[src/rtl/fe_fetch_unit.sv]
// Instruction fetch unit: one outstanding imem request at a time, a single
// registered output slot toward decode, and redirect handling that discards
// any response belonging to the abandoned control-flow path.
module fe_fetch_unit #(
   parameter logic [31:0] RESET_PC = 32'h0040_0000,
   parameter int unsigned PC_STEP  = 4
) (
   input  logic        clk,
   input  logic        rst_n,
   output logic        imem_req_o,
   output logic [31:0] imem_addr_o,
   input  logic        imem_gnt_i,
   input  logic        imem_rvalid_i,
   input  logic [31:0] imem_rdata_i,
   input  logic        redirect_i,
   input  logic [31:0] redirect_pc_i,
   output logic        if_valid_o,
   input  logic        if_ready_i,
   output logic [31:0] if_instr_o,
   output logic [31:0] if_pc_o,
   output logic [31:0] if_pc_next_o,
   output logic        if_illegal_o,
   output logic [31:0] fetch_cnt_o
);

   localparam logic [31:0] STEP = 32'(PC_STEP);
   localparam logic [31:0] NOP  = 32'h0000_0013;

   typedef enum logic [2:0] {RST_S, REQ_S, WAIT_S, OUT_S, DRAIN_S} state_e;

   state_e      state_q, state_d;
   logic [31:0] pc_q, pc_d;
   logic [31:0] instr_q, instr_d;
   logic [31:0] if_pc_q, if_pc_d;
   logic [31:0] if_pc_next_q, if_pc_next_d;
   logic        illegal_q, illegal_d;
   logic [31:0] cnt_q, cnt_d;

   // Every valid RV32I base opcode ends in 2'b11, so a word whose low bits
   // are not 2'b11 falls through to the default and is flagged as well.
   function automatic logic is_illegal(input logic [31:0] w);
      case (w[6:0])
         7'b0110011, 7'b0010011, 7'b0000011, 7'b1100111, 7'b1110011,
         7'b0100011, 7'b1100011, 7'b1101111, 7'b0110111, 7'b0010111:
            is_illegal = 1'b0;
         default:
            is_illegal = 1'b1;
      endcase
   endfunction

   // State register.
   always_ff @(posedge clk) begin
      // NOTE: sequential state uses non-blocking assignments so every flop
      // samples the pre-edge value of its inputs regardless of block order.
      if (!rst_n) state_q <= RST_S;
      else        state_q <= state_d;
   end

   // Next-state logic; a redirect always wins and any response in flight at
   // that moment is routed through DRAIN_S so it can never reach decode.
   always_comb begin
      // NOTE: the default at the top of a combinational block keeps every
      // path assigned, so no latch is inferred.
      state_d = state_q;
      case (state_q)
         RST_S:   state_d = REQ_S;
         REQ_S: begin
            if (redirect_i)      state_d = imem_gnt_i ? DRAIN_S : REQ_S;
            else if (imem_gnt_i) state_d = WAIT_S;
         end
         WAIT_S: begin
            if (redirect_i)         state_d = imem_rvalid_i ? REQ_S : DRAIN_S;
            else if (imem_rvalid_i) state_d = OUT_S;
         end
         OUT_S: begin
            if (redirect_i || if_ready_i) state_d = REQ_S;
         end
         DRAIN_S: begin
            if (imem_rvalid_i) state_d = REQ_S;
         end
         default: state_d = RST_S;
      endcase
   end

   // Datapath next values: capture on a kept response, count on handshake.
   always_comb begin
      pc_d         = pc_q;
      instr_d      = instr_q;
      if_pc_d      = if_pc_q;
      if_pc_next_d = if_pc_next_q;
      illegal_d    = illegal_q;
      cnt_d        = cnt_q;
      if (state_q == WAIT_S && imem_rvalid_i && !redirect_i) begin
         instr_d      = imem_rdata_i;
         if_pc_d      = pc_q;
         if_pc_next_d = pc_q + STEP;
         illegal_d    = is_illegal(imem_rdata_i);
         pc_d         = pc_q + STEP;
      end
      if (state_q == OUT_S && if_ready_i && !redirect_i) cnt_d = cnt_q + 32'd1;
      if (redirect_i) pc_d = {redirect_pc_i[31:2], 2'b00};
   end

   // Datapath registers.
   always_ff @(posedge clk) begin
      // NOTE: these are plain flops, not a memory array, so all of them get a
      // defined reset value and decode sees a NOP at a known PC.
      if (!rst_n) begin
         pc_q         <= RESET_PC;
         instr_q      <= NOP;
         if_pc_q      <= RESET_PC;
         if_pc_next_q <= RESET_PC + STEP;
         illegal_q    <= 1'b0;
         cnt_q        <= '0;
      end else begin
         pc_q         <= pc_d;
         instr_q      <= instr_d;
         if_pc_q      <= if_pc_d;
         if_pc_next_q <= if_pc_next_d;
         illegal_q    <= illegal_d;
         cnt_q        <= cnt_d;
      end
   end

   // Outputs decoded from the current state plus registered datapath values.
   always_comb begin
      imem_req_o   = (state_q == REQ_S);
      if_valid_o   = (state_q == OUT_S);
      imem_addr_o  = pc_q;
      if_instr_o   = instr_q;
      if_pc_o      = if_pc_q;
      if_pc_next_o = if_pc_next_q;
      if_illegal_o = illegal_q;
      fetch_cnt_o  = cnt_q;
   end

endmodule

[config.mk]
export PLATFORM = ihp-sg13g2
export DESIGN_NAME = fe_fetch_unit
export DESIGN_NICKNAME = d
export VERILOG_FILES = /design/src/rtl/fe_fetch_unit.sv
export SDC_FILE = /design/constraint.sdc
export NUM_CORES = 1
export LEC_CHECK = 0
export ABC_AREA = 0
export BUFFER_PORTS_ARGS = -buffer_cell sg13g2_buf_2
export CAP_MARGIN = 5
export CORE_UTILIZATION = 30
export CTS_CLUSTER_SIZE = 7
export DETAILED_ROUTE_END_ITERATION = 7
export SETUP_SLACK_MARGIN = 0.05
export SLEW_MARGIN = 30
export SYNTH_ARGS = -nofsm -noshare
export SYNTH_HDL_FRONTEND = slang
export SYNTH_SLANG_ARGS = --single-unit
export TNS_END_PERCENT = 10
[constraint.sdc]
create_clock -name clk -period 3.9 [get_ports clk]
set_input_delay 0.195 -clock clk [delete_from_list [all_inputs] [get_ports clk]]
set_output_delay 0.195 -clock clk [all_outputs]
set_load 0.02 [all_outputs]
==> metrics, run 1 <==
Final Skew=10.1 ps; hold_buf cts=35; clock sink count=158; final instance area=0.0199 sq mm; Max Cap Viol=0; CTS Buffer Depth=3; CTS clk-pin slew, worst paths=30 ps; Worst Max-Slew Pin Slew=651 ps; DR WL Metal4=742 microns; Pwr per Cell Area=213 mW/mm^2; most used flip-flop cell after synthesis=dfrbpq_1; status=finished, violations left; Metal2 WL=19,400 microns; 1st-pass router iterations=5; CTS resizes=0; share of cells above drive strength 1=0.203; Yosys warnings=1; Worst Setup SP=state_q[0]; R2R cell count=8; CTS Buf Count=49; reg2reg end=if_illegal_o; via count=7,493; Worst setup SP type=register; RSZ-0062 raised after global routing=no; Area contributors post-synth=dfrbpq_1, nand2_1, a21oi_1, xor2_1, o21ai_1; drt initial violations=370; Synth cell types=33; initial antenna violation count=0; Avg Cell Area, Syn=16.3 sq um; port bufs=224; Starting Density=0.305; Die Height=257 microns; sequential share of the synthesized area=0.524; max-slew headroom at the worst pin=0.740; worst-path fanout max=8; CTS tree=built; Post-synth top cells=dfrbpq_1, nand2_1, a21oi_1; Final setup viols=0; leak pwr=1890 nW; CTS Root Cell=buf_8; Fillers=3,016; worst setup path end=if_illegal_o; Core Region=0.0485 sq mm; nets=1,448; Synth Cell Area=0.0148 sq mm; Critical Path AT=2320 ps; Post-DRT Antenna Nets=0; flop2flop setup slack=1830 ps; Syn Inst Count=909; ANT cells=0; failing checks=fanout limit; io pins=233; Synth top area share=0.524; total grt overflow=0; most common cell in the netlist=dfrbpq_1; final hold vios=0; source of the worst register-to-register timing path=state_q[0]; fin crit share=0.531; GRT Overall Usage=0.0735; fmax=483 MHz; die area=0.0660 sq mm; Tapcells=0; first-pass GRT wire length=55,900 microns; die width=257 microns; routability congestion estimate=0.554; H-tree depth=5; DRC Markers=0; Synth area leader=dfrbpq_1; Metal3 Wirelength=17,000 microns; setup TNS=0 ps; max-fanout violation count=1; maximum VDD drop=7.66 mV; vias in the first global route=7,873; Worst Path Required=4150 ps; Area growth syn-to-layout=34.7%; WS Path Type=register to register; vias per cell=5.44; # rows=58; Critical Path Sink Type=register; min Tclk post-route=2070 ps; later-pin clock latency in the skew report=370 ps; Min-Delay Path Class=primary input to register; dpl cell area=0.0178 sq mm; Avg WL per Cell=27.0 microns; largest net degree at the start of global routing=17; WL final=37,200 microns; post-detail-place hpwl=28,800 microns; postcts setup bufs=0; Pins Over Slew Limit=0; number of synthesized register bits=158
[final cells by class]
| type | count | area (sq um) | area share |
|---|---|---|---|
| Timing Repair Buffer | 350 | 3280 | 0.165 |
| Sequential cell | 158 | 7740 | 0.389 |
| Multi-Input combinational cell | 642 | 6120 | 0.307 |
| Clock buffer | 49 | 1500 | 0.0755 |
| Inverter | 13 | 70.8 | 0.00355 |
| Tie cell | 164 | 1190 | 0.0598 |
| Clock inverter | 2 | 10.9 | 0.000547 |
[sequential cells by signal, indices dropped and copies added (netlist names)]
register,count
fetch_cnt_o,32
if_pc_next_o,30
if_pc_o,30
if_instr_o,32
state_q,3
if_illegal_o,1
imem_addr_o,30
[stage by stage]
| step | hold slack, ps | utilization | total power, mW | setup slack [ps] | instances |
|---|---|---|---|---|---|
| floorplan | 301 | - | 2.38 | 2560 | 1071 |
| global placement | 286 | 0.367 | 2.46 | 1750 | 1290 |
| detailed placement | 290 | 0.367 | 2.46 | 1700 | 1290 |
| CTS | 0.199 | 0.410 | 4.28 | 1670 | 1376 |
| global route | 0.362 | 0.411 | 4.40 | 1510 | 1378 |
| finish | 26.3 | 0.411 | 4.25 | 1830 | 1378 |
[critical path, stage by stage (launching register included)]
cell      delay, ps
dfrbpq_1        170
buf_1           140
or2_1           200
nor3_1          530
buf_1           270
buf_1           190
buf_1           200
nand4_1         150
nor2b_1          90
[routing by layer]
layer | vias up | track usage | share of wire
Metal2 | 3407 | 0.177 | 0.52
Metal5 | - | 0 | 0.00027
Metal3 | 106 | 0.122 | 0.46
Metal1 | 3977 | - | -
Metal4 | 3 | 0.000656 | 0.020
[placed cells by master, fill, tap and decap left out, types with 3 or more instances in the layout]
| master | count |
|---|---|
| a221oi_1 | 4 |
| xnor2_1 | 34 |
| nand3_1 | 33 |
| nor2_1 | 65 |
| nor2b_1 | 4 |
| and3_1 | 8 |
| buf_1 | 89 |
| buf_8 | 33 |
| o21ai_1 | 55 |
| or3_1 | 10 |
| inv_1 | 15 |
| buf_16 | 16 |
| dfrbpq_1 | 158 |
| nand2_1 | 157 |
| and4_1 | 8 |
| nand2b_1 | 5 |
| nand4_1 | 32 |
| a21oi_1 | 117 |
| a21o_1 | 4 |
| xor2_1 | 37 |
| dlygate4sd3_1 | 37 |
| nor4_2 | 3 |
| a22oi_1 | 4 |
| tiehi | 158 |
| nor3_1 | 29 |
| tielo | 6 |
| buf_2 | 224 |
| nor4_1 | 13 |
| and2_1 | 11 |
[report_power, final]
group          total [mW]  internal (mW)  switching (mW)
clock network        1.78           1.22           0.564
registers            2.25           2.22          0.0261
logic               0.220         0.0886           0.131
total                4.25           3.53           0.721
[worst min-delay path by stage]
| stage | startpoint | to | depth (start not counted) |
|---|---|---|---|
| 6_report | redirect_pc_i[29] | imem_addr_o[29] | 3 |
| 3_5_place_dp | if_instr_o[24] | if_instr_o[24] | 2 |
| 3_3_place_gp | if_instr_o[24] | if_instr_o[24] | 2 |
| 5_1_grt | redirect_pc_i[10] | imem_addr_o[10] | 3 |
| 4_1_cts | redirect_pc_i[10] | imem_addr_o[10] | 3 |
| 2_1_floorplan | imem_rdata_i[10] | if_instr_o[10] | 2 |
[logic make-up (layout without fill, tap and decap cells)]
group                     count (synthesis)  in the layout  synth area share
DFF                                     158            158             0.524
other                                     2            164          0.000982
buffers and inverters                   107            414            0.0617
xor gates and xnor gates                 71             71            0.0697
and+or+nand+nor                         387            387             0.228
AOI/OAI and AO/OA                       184            184             0.116
Note: power is estimated with default switching activity, not from simulation.
==> inputs of run 2 (changes only) <==
- ABC_AREA: 0 -> 1
- clock period: 3.9 -> 1.9 ns (I/O delays scaled with it)
==> metrics, run 2 <==
Internal=7.40 mW (+110%); share of cells above drive strength 1=0.240 (+0.0368); Hold WS=11.7 ps (-14.7 ps); Synth Cell Area=0.0130 sq mm (-12%); Pins Over Slew Limit=0 (unchanged); source of the worst register-to-register timing path=imem_addr_o[3]; # rows=54 (-6.9%); worst-path fanout max=3 (-5); Synth cell types=24 (-27%); initial antenna violation count=0 (unchanged); most common cell in the netlist=dfrbpq_1; Critical Path Sink Type=register; WS Path Type=register to register; most frequent cells in the layout=buf_2, tiehi, dfrbpq_1; Critical Path AT=2380 ps (+60 ps); drt initial violations=328 (-11%); combinational fraction of design power=0.067 (+0.015); Final Skew=7.41 ps (-2.73 ps); setup TNS=-2560 ps (-2560 ps); io pins=233 (unchanged); worst setup path end=imem_addr_o[15]; Worst Path Required=2140 ps (-2010 ps); DRC Markers=0 (unchanged); Pwr per Cell Area=454 mW/mm^2 (+110%); Tapcells=0 (unchanged); later-pin clock latency in the skew report=370 ps (about the same); number of synthesized register bits=158 (unchanged); port bufs=224 (unchanged); failing checks=fanout limit, setup timing; 1st-pass router iterations=5 (unchanged); largest net degree at the start of global routing=17 (unchanged); routability congestion estimate=0.553 (-0.11%); Area growth syn-to-layout=51.4%; WL final=34,900 microns (-6.1%); first-pass GRT wire length=51,800 microns (-7.3%); RSZ-0062 raised after global routing=yes; fmax=468 MHz (-3.1%); die area=0.0593 sq mm (-10%); R2R cell count=22 (+14); Clock Power Share=0.411 (-0.009); Worst Setup SP=imem_addr_o[3]; status=finished, violations left; ANT cells=0 (unchanged); flop2flop setup slack=-240 ps (-2070 ps); vias per cell=5.15 (-5.3%); Placed Instances=1,262 (-2.2%); Worst Max-Slew Pin Slew=445 ps (-206 ps); Avg Cell Area, Syn=16.2 sq um (-0.45%); switching power total=1.56 mW (+120%); sequential share of power=0.522 (-0.007); Starting Density=0.307 (+0.00247); setup slack after layout=-237 ps (-2070 ps); Fillers=2,529 (-16%); Area contributors post-synth=dfrbpq_1, a21oi_1, o21ai_1, nand2_1, inv_1; CTS Buf Count=49 (unchanged); Post-DRT Antenna Nets=0 (unchanged); max-fanout violation count=1 (unchanged); via count=7,230 (-3.5%); CTS Root Cell=buf_8; fin crit share=1.12 (+0.594); final hold vios=0 (unchanged); min Tclk post-route=2140 ps (+66.7 ps); CTS clk-pin slew, worst paths=30 ps (about the same); leak pwr=1540 nW (-19%); Max Cap Viol=0 (unchanged); Final Non-Filler Cells=1,404 (+1.9%); die width=243 microns (-5.3%); clock sink count=158 (unchanged); Yosys warnings=1 (unchanged); reg2reg end=imem_addr_o[15]; H-tree depth=5 (unchanged); Syn Inst Count=805 (-11%); sequential share of the synthesized area=0.594 (+0.0704); worst hold path cell count=3 (unchanged); nets=1,471 (+1.6%); most used flip-flop cell after synthesis=dfrbpq_1; CTS Buffer Depth=3 (unchanged); vias in the first global route=7,480 (-5.0%); Worst setup SP type=register; Avg WL per Cell=24.9 microns (-7.8%); Min-Delay Path Class=primary input to register; GRT Overall Usage=0.0763 (+0.00277); Core Region=0.0424 sq mm (-13%); Final setup viols=25 (+25); CTS tree=built; Die Height=243 microns (-5.3%); total grt overflow=0 (unchanged); Post-synth top cells=dfrbpq_1, a21oi_1, inv_1; max-slew headroom at the worst pin=0.822 (+0.0822); Sw Ratio=0.175 (+0.00493); post-detail-place hpwl=26,200 microns (-9.1%); Synth top area share=0.594 (+0.0704); Synth area leader=dfrbpq_1; most common cell after layout, fill and taps aside=buf_2; maximum VDD drop=4.46 mV (-42%)
==> run 2: kinds of logic (layout without fill, tap and decap cells) <==
logic type | Yosys count | count (layout) | share of synthesized area
xor+xnor | 3 | 3 | 0.00334
compound gates | 243 | 243 | 0.174
buf+inv | 159 | 596 | 0.0745
flops | 158 | 158 | 0.594
simple gates | 240 | 240 | 0.153
other cells | 2 | 164 | 0.00111
==> run 2: repair_timing <==
item / CTS / global route
endpoints found under the setup margin: 27 / 62
pin swaps: 6 / 8
setup buffers: 12 / 47
endpoints found under the hold margin: 62 / 0
hold buffers: 62 / 0
gates resized for setup: 12 / 25
==> run 2: how the worst min path moves through the flow <==
stage / slack [ps] / startpoint / endpoint
3_3_place_gp: 260 / imem_rdata_i[7] / if_instr_o[7]
5_1_grt: 10 / redirect_pc_i[29] / imem_addr_o[29]
3_5_place_dp: 260 / imem_rdata_i[15] / if_instr_o[15]
2_1_floorplan: 190 / imem_rdata_i[11] / if_instr_o[11]
4_1_cts: 10 / redirect_pc_i[28] / imem_addr_o[28]
6_report: 10 / redirect_pc_i[28] / imem_addr_o[28]
==> run 2: area by class of cell <==
type | instances | area, sq um | share of cell area
clock buffer | 52 | 1530 | 0.0773
sequential | 158 | 7750 | 0.393
multi-input combinational | 486 | 4430 | 0.225
clock inverter | 2 | 10.9 | 0.000552
timing repair buffer | 436 | 4240 | 0.215
inverter | 106 | 584 | 0.0296
tie | 164 | 1190 | 0.0603
==> run 2: critical path, cell delays in order (launching register included) <==
cell and delay, ps:
dfrbpq_2 190, nand2_2 60, nor3_2 90, nand4_1 170, nor3_2 120, nand4_1 160
buf_1 120, buf_1 70, buf_1 60, buf_1 60, buf_1 60, buf_1 70
buf_1 80, buf_1 80, buf_1 70, buf_1 70, buf_1 60, buf_2 80
nor2_1 60, inv_1 50, nand2_1 40, nand3_1 110, a21oi_1 90
==> run 2: metal layers <==
| metal | GRT usage | vias to the layer above | wire length, microns |
|---|---|---|---|
| Metal4 | 0.00383 | 0 | 1040 |
| Metal2 | 0.184 | 3245 | 18700 |
| Metal1 | - | 3848 | - |
| Metal3 | 0.123 | 137 | 15200 |
| Metal5 | 0 | - | 0 |
==> run 2: power groups by stage <==
stage,Clock [mW],Sequential [mW],Combinational [mW]
after floorplan,0,4.75,0.224
after detailed placement,0,4.72,0.505
final,3.68,4.68,0.599
after global routing,3.91,4.69,0.663
after CTS,3.74,4.68,0.592
after global placement,0,4.72,0.501
==> run 2: stage by stage <==
stage / area, sq um / setup WS, ps / total power [mW] / util
2_1_floorplan: 14200 / -289 / 4.98 / -
4_1_cts: 19500 / -141 / 9.01 / 0.461
6_report: 19700 / -237 / 8.96 / 0.465
5_1_grt: 19700 / -431 / 9.26 / 0.465
3_5_place_dp: 16900 / -179 / 5.22 / 0.397
3_3_place_gp: 16900 / -100 / 5.22 / 0.397
==> inputs of run 3 (changes only) <==
- BUFFER_PORTS_ARGS: -buffer_cell sg13g2_buf_2 -> -buffer_cell sg13g2_buf_4
==> metrics, run 3 (synthesized netlist as in run 2, its figures left out) <==
setup slack after layout=-164 ps (+73.2 ps); 1st-pass router iterations=4 (-1); source of the worst register-to-register timing path=imem_addr_o[3]; post-detail-place hpwl=26,600 microns (+1.7%); io pins=233 (unchanged); Avg WL per Cell=24.8 microns (-0.42%); GRT Overall Usage=0.0760 (-0.000245); slowest CP cell=dfrbpq_2; fin crit share=1.09 (-0.0385); Placed Instances=1,258 (-0.32%); clock sink count=158 (unchanged); Levels on crit path=18 (-18%); Hold WS=-1.51 ps (-13.2 ps); fmax=485 MHz (+3.5%); CTS Buf Count=49 (unchanged); worst-path fanout max=3 (unchanged); Final setup viols=18 (-28%); flop2flop setup slack=-160 ps (+70 ps); ANT cells=0 (unchanged); most common cell after layout, fill and taps aside=buf_4; Worst Setup SP=imem_addr_o[3]; die area=0.0593 sq mm (unchanged); drt initial violations=302 (-7.9%); Area growth syn-to-layout=58.6%; vias per cell=5.08 (-1.4%); Critical Path Sink Type=register; CTS clk-pin slew, worst paths=30 ps (about the same); status=finished, violations left; Max Cap Viol=0 (unchanged); Critical Path AT=2310 ps (-70 ps); Worst path most repeated cell=buf_1; Worst Path Required=2140 ps (about the same); total grt overflow=0 (unchanged); reg2reg end=imem_addr_o[24]; die width=243 microns (unchanged); port bufs=224 (unchanged); Pins Over Slew Limit=0 (unchanged); share of cells above drive strength 1=0.230 (-0.00976); via count=7,012 (-3.0%); CTS Root Cell=buf_8; CTS tree=built; maximum VDD drop=5.79 mV (+30%); Final Non-Filler Cells=1,381 (-1.6%); CP peak stage delay=190 ps (about the same); WS Path Type=register to register; Pwr per Cell Area=435 mW/mm^2 (-4.2%); Top delay family on crit path=simple AND/OR/NAND/NOR gates; WP buf/inv=6 (-7); R2R cell count=18 (-18%); Worst Max-Slew Pin Slew=322 ps (-123 ps); most frequent cells in the layout=buf_4, tiehi, dfrbpq_1; first-pass GRT wire length=51,500 microns (-0.57%); RSZ-0062 raised after global routing=yes; max-fanout violation count=1 (unchanged); Tapcells=0 (unchanged); Min-Delay Path Class=primary input to register; Post-DRT Antenna Nets=0 (unchanged); dpl cell area=0.0180 sq mm (+6.7%); nets=1,448 (-1.6%); WL final=34,200 microns (-2.1%); initial antenna violation count=0 (unchanged); final hold vios=1 (+1); leak pwr=1510 nW (-2.3%); later-pin clock latency in the skew report=370 ps (about the same); Core Region=0.0424 sq mm (unchanged); largest net degree at the start of global routing=17 (unchanged); min Tclk post-route=2060 ps (-73.2 ps); final instance area=0.0207 sq mm (+4.8%); # rows=54 (unchanged); DRC Markers=0 (unchanged); crit-path cells=nand2_2, nor3_2, nand4_1, nor3_2, nand4_1, nor3_2, nand4_1, buf_4, nor3_2, buf_1, buf_1, buf_1, buf_1, buf_1, nand3_1, nand2_1, nand3_1, a21oi_1; Final Skew=15.2 ps (+7.78 ps); Die Height=243 microns (unchanged); Worst setup SP type=register; Pwr Total=9.00 mW (+0.39%); failing checks=hold timing, fanout limit, setup timing; H-tree depth=5 (unchanged); max-slew headroom at the worst pin=0.872 (+0.0492); CTS Buffer Depth=3 (unchanged); worst setup path end=imem_addr_o[24]; routability congestion estimate=0.556 (+0.54%); Starting Density=0.307 (unchanged); vias in the first global route=7,388 (-1.2%)
run 3: where the power goes:
group / internal [mW] / switching, mW / total [mW]
clock network: 2.52 / 1.14 / 3.66
registers: 4.63 / 0.0567 / 4.68
logic: 0.315 / 0.344 / 0.659
total: 7.46 / 1.54 / 9.00
run 3: repair_timing:
item | 4_1_cts | 5_1_grt
resized for setup | 9 | 17
pin swaps | 5 | 5
hold endpoints to repair | 62 | 0
setup buffers | 2 | 5
endpoints found under the setup margin | 27 | 40
hold buffers | 62 | 0
run 3: metrics by stage:
stage                     utilization  setup WS (ps)  setup TNS, ps  hold slack (ps)
after floorplan                     -           -289          -2930              194
after global placement          0.424           -111           -718              260
after detailed placement        0.424           -197          -1850              259
after CTS                       0.485           -179          -1610            0.780
after global routing            0.487           -336          -5020             20.4
final                           0.487           -164          -1800            -1.51
run 3: worst min-delay path by stage:
stage | to | cells past startpoint | from | slack [ps]
floorplan | if_instr_o[11] | 2 | imem_rdata_i[11] | 190
global placement | if_instr_o[19] | 3 | imem_rdata_i[19] | 260
detailed placement | if_instr_o[19] | 3 | imem_rdata_i[19] | 260
CTS | imem_addr_o[31] | 3 | redirect_pc_i[31] | 0.8
global route | imem_addr_o[31] | 3 | redirect_pc_i[31] | 20
finish | imem_addr_o[31] | 3 | redirect_pc_i[31] | -2
run 3: area by class of cell:
| cell class | count | area [sq um] |
|---|---|---|
| Timing Repair Buffer | 413 | 5230 |
| Sequential cell | 158 | 7750 |
| Tie cell | 164 | 1190 |
| Multi-Input combinational cell | 486 | 4390 |
| Clock inverter | 2 | 10.9 |
| Inverter | 106 | 588 |
| Fill cell | 2484 | 21700 |
| Clock buffer | 52 | 1530 |
run 3: worst min-delay path, stage by stage:
cell and delay (ps):
buf_4 60, a22oi_1 100, a21oi_1 70
run 3: layer usage:
layer	vias up	routed length [microns]	GRT usage
Metal4	0	874	0.00288
Metal1	3813	-	-
Metal3	135	15000	0.123
Metal5	-	0	0
Metal2	3064	18300	0.184
